`config.mk`:
```
export PLATFORM = ihp-sg13g2
export DESIGN_NAME = conv_encoder_punct
export DESIGN_NICKNAME = d
export VERILOG_FILES = /design/src/rtl/conv_encoder_punct.sv
export SDC_FILE = /design/constraint.sdc
export NUM_CORES = 1
export LEC_CHECK = 0
export ABC_CLOCK_PERIOD_IN_PS = 1300
export BUFFER_PORTS_ARGS = -buffer_cell sg13g2_buf_2
export CORE_ASPECT_RATIO = 0.75
export CORE_MARGIN = 25
export CORE_UTILIZATION = 32
export CTS_BUF_LIST = sg13g2_buf_4 sg13g2_buf_8 sg13g2_buf_16
export DETAILED_ROUTE_END_ITERATION = 8
export GPL_TIMING_DRIVEN = 0
export SETUP_SLACK_MARGIN = 0.15
export SYNTH_ARGS = -nofsm -noshare
export SYNTH_HDL_FRONTEND = slang
export SYNTH_SLANG_ARGS = --single-unit
```
`constraint.sdc`:
```
create_clock -name Clk -period 1.3 [get_ports Clk]
set_input_delay 0.065 -clock Clk [delete_from_list [all_inputs] [get_ports Clk]]
set_output_delay 0.065 -clock Clk [all_outputs]
set_load 0.01 [all_outputs]
```
`src/rtl/conv_encoder_punct.sv`:
```
// K=7 (133,171) convolutional encoder with rate-dependent puncturing for an 802.11a-style TX chain.
// SIGNAL bits are always rate 1/2; DATA bits are punctured per the RATE latched at the end of SIGNAL.
module conv_encoder_punct #(
  parameter int unsigned SIGNAL_BITS = 24,
  parameter int unsigned CNT_W       = 16
) (
  input  logic             Clk,
  input  logic             Reset,
  input  logic             start_i,
  input  logic             in_valid_i,
  input  logic             in_bit_i,
  input  logic [3:0]       rate_i,
  input  logic [CNT_W-1:0] data_bits_i,
  output logic             out_a_o,
  output logic             out_b_o,
  output logic             out_a_en_o,
  output logic             out_b_en_o,
  output logic             busy_o,
  output logic             frame_done_o,
  output logic             rate_err_o
);

  typedef enum logic [1:0] {StIdle, StSignal, StData, StDone} state_e;
  typedef enum logic [1:0] {PunHalf, PunTwoThirds, PunThreeQuarters} punct_e;

  localparam logic [CNT_W-1:0] CntOne  = CNT_W'(1);
  localparam logic [CNT_W-1:0] SigLast = CNT_W'(SIGNAL_BITS - 1);

  state_e           state_q, state_d;
  punct_e           mode_q, mode_d, rate_mode;
  logic [5:0]       sr_q, sr_d;  // sr_q[0] is d1 (most recent bit)
  logic [CNT_W-1:0] cnt_q, cnt_d, data_bits_q, data_bits_d;
  logic [1:0]       phase_q, phase_d, phase_next;
  logic             rate_err_q, rate_err_d, rate_bad;
  logic             out_a_q, out_a_d, out_b_q, out_b_d;
  logic             out_a_en_q, out_a_en_d, out_b_en_q, out_b_en_d;
  logic             busy_q, busy_d, frame_done_q, frame_done_d;
  logic             accept, sig_last, data_last, coded_a, coded_b, a_mask, b_mask;

  // start wins over a coincident valid bit
  assign accept    = in_valid_i & ~start_i & ((state_q == StSignal) | (state_q == StData));
  assign sig_last  = (state_q == StSignal) & (cnt_q == SigLast);
  assign data_last = (state_q == StData) & (cnt_q == (data_bits_q - CntOne));
  assign coded_a   = in_bit_i ^ sr_q[1] ^ sr_q[2] ^ sr_q[4] ^ sr_q[5];
  assign coded_b   = in_bit_i ^ sr_q[0] ^ sr_q[1] ^ sr_q[2] ^ sr_q[5];

  always_comb begin
    rate_mode = PunHalf;
    rate_bad  = 1'b0;
    case (rate_i)
      4'b1101, 4'b0101, 4'b1001:          rate_mode = PunHalf;
      4'b0001:                            rate_mode = PunTwoThirds;
      4'b1111, 4'b0111, 4'b1011, 4'b0011: rate_mode = PunThreeQuarters;
      default:                            rate_bad  = 1'b1;
    endcase
  end

  always_comb begin
    case (mode_q)
      PunTwoThirds:     phase_next = (phase_q == 2'd1) ? 2'd0 : phase_q + 2'd1;
      PunThreeQuarters: phase_next = (phase_q == 2'd2) ? 2'd0 : phase_q + 2'd1;
      default:          phase_next = 2'd0;
    endcase
  end

  // State register
  always_ff @(posedge Clk) begin
    if (!Reset) begin
      state_q <= StIdle;
    end else begin
      state_q <= state_d;
    end
  end

  // Next-state logic
  always_comb begin
    state_d = state_q;
    unique case (state_q)
      StIdle:   state_d = StIdle;
      StSignal: if (accept && sig_last) state_d = (data_bits_q == '0) ? StDone : StData;
      StData:   if (accept && data_last) state_d = StDone;
      StDone:   state_d = StIdle;
      default:  state_d = StIdle;
    endcase
    if (start_i) state_d = StSignal;
  end

  // Datapath next-state: shift register, counter, phase and latched rate
  always_comb begin
    sr_d        = sr_q;
    cnt_d       = cnt_q;
    data_bits_d = data_bits_q;
    mode_d      = mode_q;
    rate_err_d  = rate_err_q;
    phase_d     = phase_q;
    if (start_i) begin
      sr_d        = '0;
      cnt_d       = '0;
      data_bits_d = data_bits_i;
      mode_d      = PunHalf;
      rate_err_d  = 1'b0;
      phase_d     = 2'd0;
    end else if (accept) begin
      sr_d  = {sr_q[4:0], in_bit_i};
      cnt_d = cnt_q + CntOne;
      if (sig_last) begin
        cnt_d      = '0;
        mode_d     = rate_mode;
        rate_err_d = rate_bad;
        phase_d    = 2'd0;
      end else if (state_q == StData) begin
        phase_d = phase_next;
      end
    end
  end

  // Output logic (registered below)
  always_comb begin
    a_mask = 1'b1;
    b_mask = 1'b1;
    if (state_q == StData) begin
      case (mode_q)
        PunTwoThirds: b_mask = (phase_q == 2'd0);
        PunThreeQuarters: begin
          a_mask = (phase_q != 2'd2);
          b_mask = (phase_q != 2'd1);
        end
        default: ;
      endcase
    end
    out_a_d      = accept & coded_a;
    out_b_d      = accept & coded_b;
    out_a_en_d   = accept & a_mask;
    out_b_en_d   = accept & b_mask;
    // busy spans through the frame_done cycle, one past StDone
    busy_d       = (state_d != StIdle) | (state_q == StDone);
    frame_done_d = (state_q == StDone) & ~start_i;
  end

  always_ff @(posedge Clk) begin
    if (!Reset) begin
      sr_q         <= '0;
      cnt_q        <= '0;
      data_bits_q  <= '0;
      mode_q       <= PunHalf;
      rate_err_q   <= 1'b0;
      phase_q      <= 2'd0;
      out_a_q      <= 1'b0;
      out_b_q      <= 1'b0;
      out_a_en_q   <= 1'b0;
      out_b_en_q   <= 1'b0;
      busy_q       <= 1'b0;
      frame_done_q <= 1'b0;
    end else begin
      sr_q         <= sr_d;
      cnt_q        <= cnt_d;
      data_bits_q  <= data_bits_d;
      mode_q       <= mode_d;
      rate_err_q   <= rate_err_d;
      phase_q      <= phase_d;
      out_a_q      <= out_a_d;
      out_b_q      <= out_b_d;
      out_a_en_q   <= out_a_en_d;
      out_b_en_q   <= out_b_en_d;
      busy_q       <= busy_d;
      frame_done_q <= frame_done_d;
    end
  end

  assign out_a_o      = out_a_q;
  assign out_b_o      = out_b_q;
  assign out_a_en_o   = out_a_en_q;
  assign out_b_en_o   = out_b_en_q;
  assign busy_o       = busy_q;
  assign frame_done_o = frame_done_q;
  assign rate_err_o   = rate_err_q;

endmodule

```
==> results by group <==
Run status
  – Result of the run: finished with violations
  – Failing checks: negative setup slack

Timing
  – Number of max-fanout violations in the final report: 0
  – Final clock period utilization by the worst path: 100%
  – Upper clock frequency limit: just under 800 MHz
  – Worst-case clock skew: roughly 0.0048 ns
  – Worst-case setup margin in the final layout: -0.00120 ns
  – Worst Hold Slack: around 0.059 ns
  – Number of hold violations in the final report: 0
  – Minimum period implied by the final worst setup slack: ~1.3 ns
  – Setup TNS: -0.00120 ns
  – Tightest Pin Transition: about 0.25 ns
  – Total count of max-transition violations in the final report: 0
  – Number of setup violations in the final report: 1
  – RSZ-0062 raised after global routing: true
  – Slew headroom: between 90 and 100%

Synth
  – Yosys warning count: 1
  – Synthesized instance count: between 300 and 400
  – Share of Yosys cell area claimed by the top area cell type: roughly half
  – Count of cell types in the netlist: 30
  – Number of synthesized register bits: about 50
  – Leading post-synthesis cells by cell area: sg13g2_dfrbpq_1 49%, sg13g2_nand2_1 8.9%, sg13g2_xnor2_1 6.9%, sg13g2_a21oi_1 6.1%, sg13g2_nor2_1 4.5%
  – Cell taking the most area after synthesis: sg13g2_dfrbpq_1
  – Syn_area_per_cell: approximately 16 sq um
  – Synthesized cell area: ~5000 sq um
  – Share of synthesized area occupied by flip-flops and latches: between 40% and 50%

Place
  – GPL Wtd Cong: about 0.48
  – Number of port buffers: 30
  – Placed wire-length estimate after detailed placement: approximately 7400 microns
  – Total placed instance area: 5830 sq um

Clocking
  – Insertion delay of the later-clocked pin in the worst-skew pair: 0.18 ns
  – Number of H-tree branching levels: 3
  – Number of clock sinks: slightly above 50
  – Number of buffers created by CTS: 9
  – Clock transition at the registers of the reported paths: approximately 0.030 ns
  – CTS tree: done
  – Master cell of the clock root buffer: sg13g2_buf_8
  – Clock Path Buffers: 2

Floorplan
  – Starting utilization of the core area: around 33%
  – Number of ports placed on the die boundary: 32
  – Die height: around 160 microns
  – Die W: 195 microns
  – Floorplan row count: 28
  – Core outline area: 15300 sq um
  – Tapcell count: 0
  – DIE AREA: between 30000 and 40000 sq um

GRT
  – Number of antenna violations at the first check in global routing: 0
  – Overall track demand over capacity in global routing: under 10%
  – Gr ovfl total: 0
  – Number of global-route vias before repair: 2526
  – First-pass GRT wire length: 15900 microns
  – Maximum number of pins on one net before global-route repair: 9

Detailed routing
  – Violation count after the first detailed-route iteration: a little over 80
  – Number of iterations in the first detailed-routing pass: 4
  – Via total after detailed routing: between 2000 and 2500
  – Post-route DRC violation count: 0
  – Routed length per instance: approximately 22 microns
  – Avg Vias per Cell: around 5.5
  – Antenna violation net count after detailed routing: 0
  – Wire length after detailed routing: around 10000 microns

Critical path
  – Cell family contributing the most delay on the critical path: simple AND/OR/NAND/NOR gates
  – Nature of the critical path startpoint: flip-flop
  – Required time of the worst setup path: ~1.4 ns
  – Worst setup EP type: flip-flop
  – Worst EP arrival: around 1.4 ns
  – Critical Path Slowest Stage Cell: sg13g2_dfrbpq_2
  – Cells traversed along the worst timing path: xor2_1 -> nand4_1 -> buf_2 -> nor4_2 -> buf_4 -> nand4_1 -> xor2_1 -> nor2_1
  – Longest individual stage delay on the worst path: between 0.2 and 0.25 ns
  – Critical path start-end classification: flip-flop to flip-flop
  – Largest fanout on the critical path: 5
  – Worst Path Buf+Inv: 2

Power and ir drop
  – Static Leakage: 577 nW
  – Power density over the cells: around 520 nW/um^2
  – Peak supply drop: about 7.5 mV

Cells and area
  – Area growth from synthesis to layout: 29.3%
  – Final net count: about 480
  – Diodes inserted: 0
  – Proportion of layout cells with a drive suffix above 1: 22.2%
  – Fin area: about 6500 sq um
  – Count of filler cells inserted in the layout: 950

Worst hold path
  – Class of the most critical hold timing path: input pin to flip-flop

Flow run
  – Number of maximum-capacitance constraint violations: 0
[logic make-up after synthesis]
family | synth area share, %
AOI/OAI and AO/OA | 8.23
buffers and inverters | 2.55
xor gates and xnor gates | 10.9
other | 0.144
DFF | 49.5
and+or+nand+nor | 27.6
muxes | 1.08
[metrics by stage]
step | total power [W] | util [%] | instances | setup slack, ns
after floorplan | 0.00236 | - | 366 | 0.0865
after global placement | 0.00242 | 37.6 | 396 | -0.156
after detailed placement | 0.00244 | 38.1 | 407 | -0.226
after CTS | 0.00340 | 41.4 | 447 | -0.00828
after global routing | 0.00351 | 42.7 | 455 | -0.0878
final | 0.00339 | 42.7 | 455 | -0.00120
[repair_timing]
action / in CTS / in global routing
gates resized for setup: 23 / 30
pin swaps: 16 / 21
setup buffers: 25 / 8
endpoints found under the setup margin: 25 / 26
hold endpoints to repair: 0 / 0
hold buffers: 0 / 0
[cell usage after synthesis]
library cell,n
sg13g2_dfrbpq_1,51
sg13g2_a22oi_1,1
sg13g2_nand4_1,6
sg13g2_nand3_1,5
sg13g2_nand3b_1,2
sg13g2_a221oi_1,2
sg13g2_nor4_1,12
sg13g2_nand2_1,62
sg13g2_a21oi_1,34
sg13g2_and2_1,3
sg13g2_or3_1,1
sg13g2_nand2b_1,6
sg13g2_and3_1,1
sg13g2_buf_2,2
sg13g2_xnor2_1,24
sg13g2_and4_1,4
sg13g2_nor4_2,1
sg13g2_or4_1,6
sg13g2_o21ai_1,6
sg13g2_a21o_1,1
sg13g2_nor3_1,10
sg13g2_nor2b_1,4
sg13g2_nor2b_2,1
sg13g2_tiehi,1
sg13g2_xor2_1,14
sg13g2_buf_1,7
sg13g2_inv_1,11
sg13g2_nor2_1,31
sg13g2_mux2_1,3
sg13g2_or2_1,4
[power by group]
part | internal, W | switching (W)
Sequential | 0.00217 | 0.0000224
Clock | 0.000524 | 0.000413
Combinational | 0.000119 | 0.000143
[area by class of cell]
type | count | area [sq um] | area share, %
Clock inverter | 6 | 32.7 | 0.501
Tie cell | 51 | 370 | 5.67
Buffer | 9 | 87.1 | 1.33
Timing Repair Buffer | 74 | 691 | 10.6
Multi-Input combinational cell | 244 | 2540 | 39.0
Inverter | 11 | 59.9 | 0.918
Sequential cell | 51 | 2530 | 38.7
Clock buffer | 9 | 212 | 3.25
[registers in the layout, indices dropped and copies added (netlist names), 2 cells and up]
register / flops
phase_q: 2
cnt_q: 16
data_bits_q: 16
mode_q: 2
state_q: 2
sr_q: 6
[cell usage in the layout (no fill, tap or decap), drive strengths merged]
cell type,n
buf,92
nand2,62
tiehi,51
dfrbpq,51
a21oi,34
nor2,31
xnor2,24
inv,17
xor2,14
nor4,13
nor3,10
nand4,6
or4,6
o21ai,6
nand2b,6
nand3,5
nor2b,5
or2,4
and4,4
and2,3
mux2,3
nand3b,2
a221oi,2
or3,1
and3,1
a22oi,1
a21o,1
[tightest hold or removal path, cell delays in order]
cell            delay (ns)
sg13g2_buf_2          0.06
sg13g2_nand2_1        0.03
sg13g2_a21oi_1        0.05
[final timing paths]
check | depth (start not counted) | end | slack [ns] | from
setup reg to reg | 8 | cnt_q[13]$_SDFFE_PP0P_ | -0.001 | state_q[1]$_SDFF_PN0_
hold / removal | 3 | data_bits_q[12]$_SDFFE_PN0P_ | 0.06 | data_bits_i[12]
hold reg to reg | 2 | sr_q[4]$_SDFFE_PP0P_ | 0.30 | sr_q[3]$_SDFFE_PP0P_
setup / recovery | 8 | cnt_q[13]$_SDFFE_PP0P_ | -0.001 | state_q[1]$_SDFF_PN0_
[per-layer routing]
layer / routed length (microns) / GRT usage, % / part of all wire (%)
Metal2: 5290 / 10.5 / 52
Metal3: 4670 / 7.50 / 46
Metal4: 215 / 0 / 2.1
Metal5: 2 / 0 / 0.020
No activity file was read; power rests on OpenSTA's default activity.
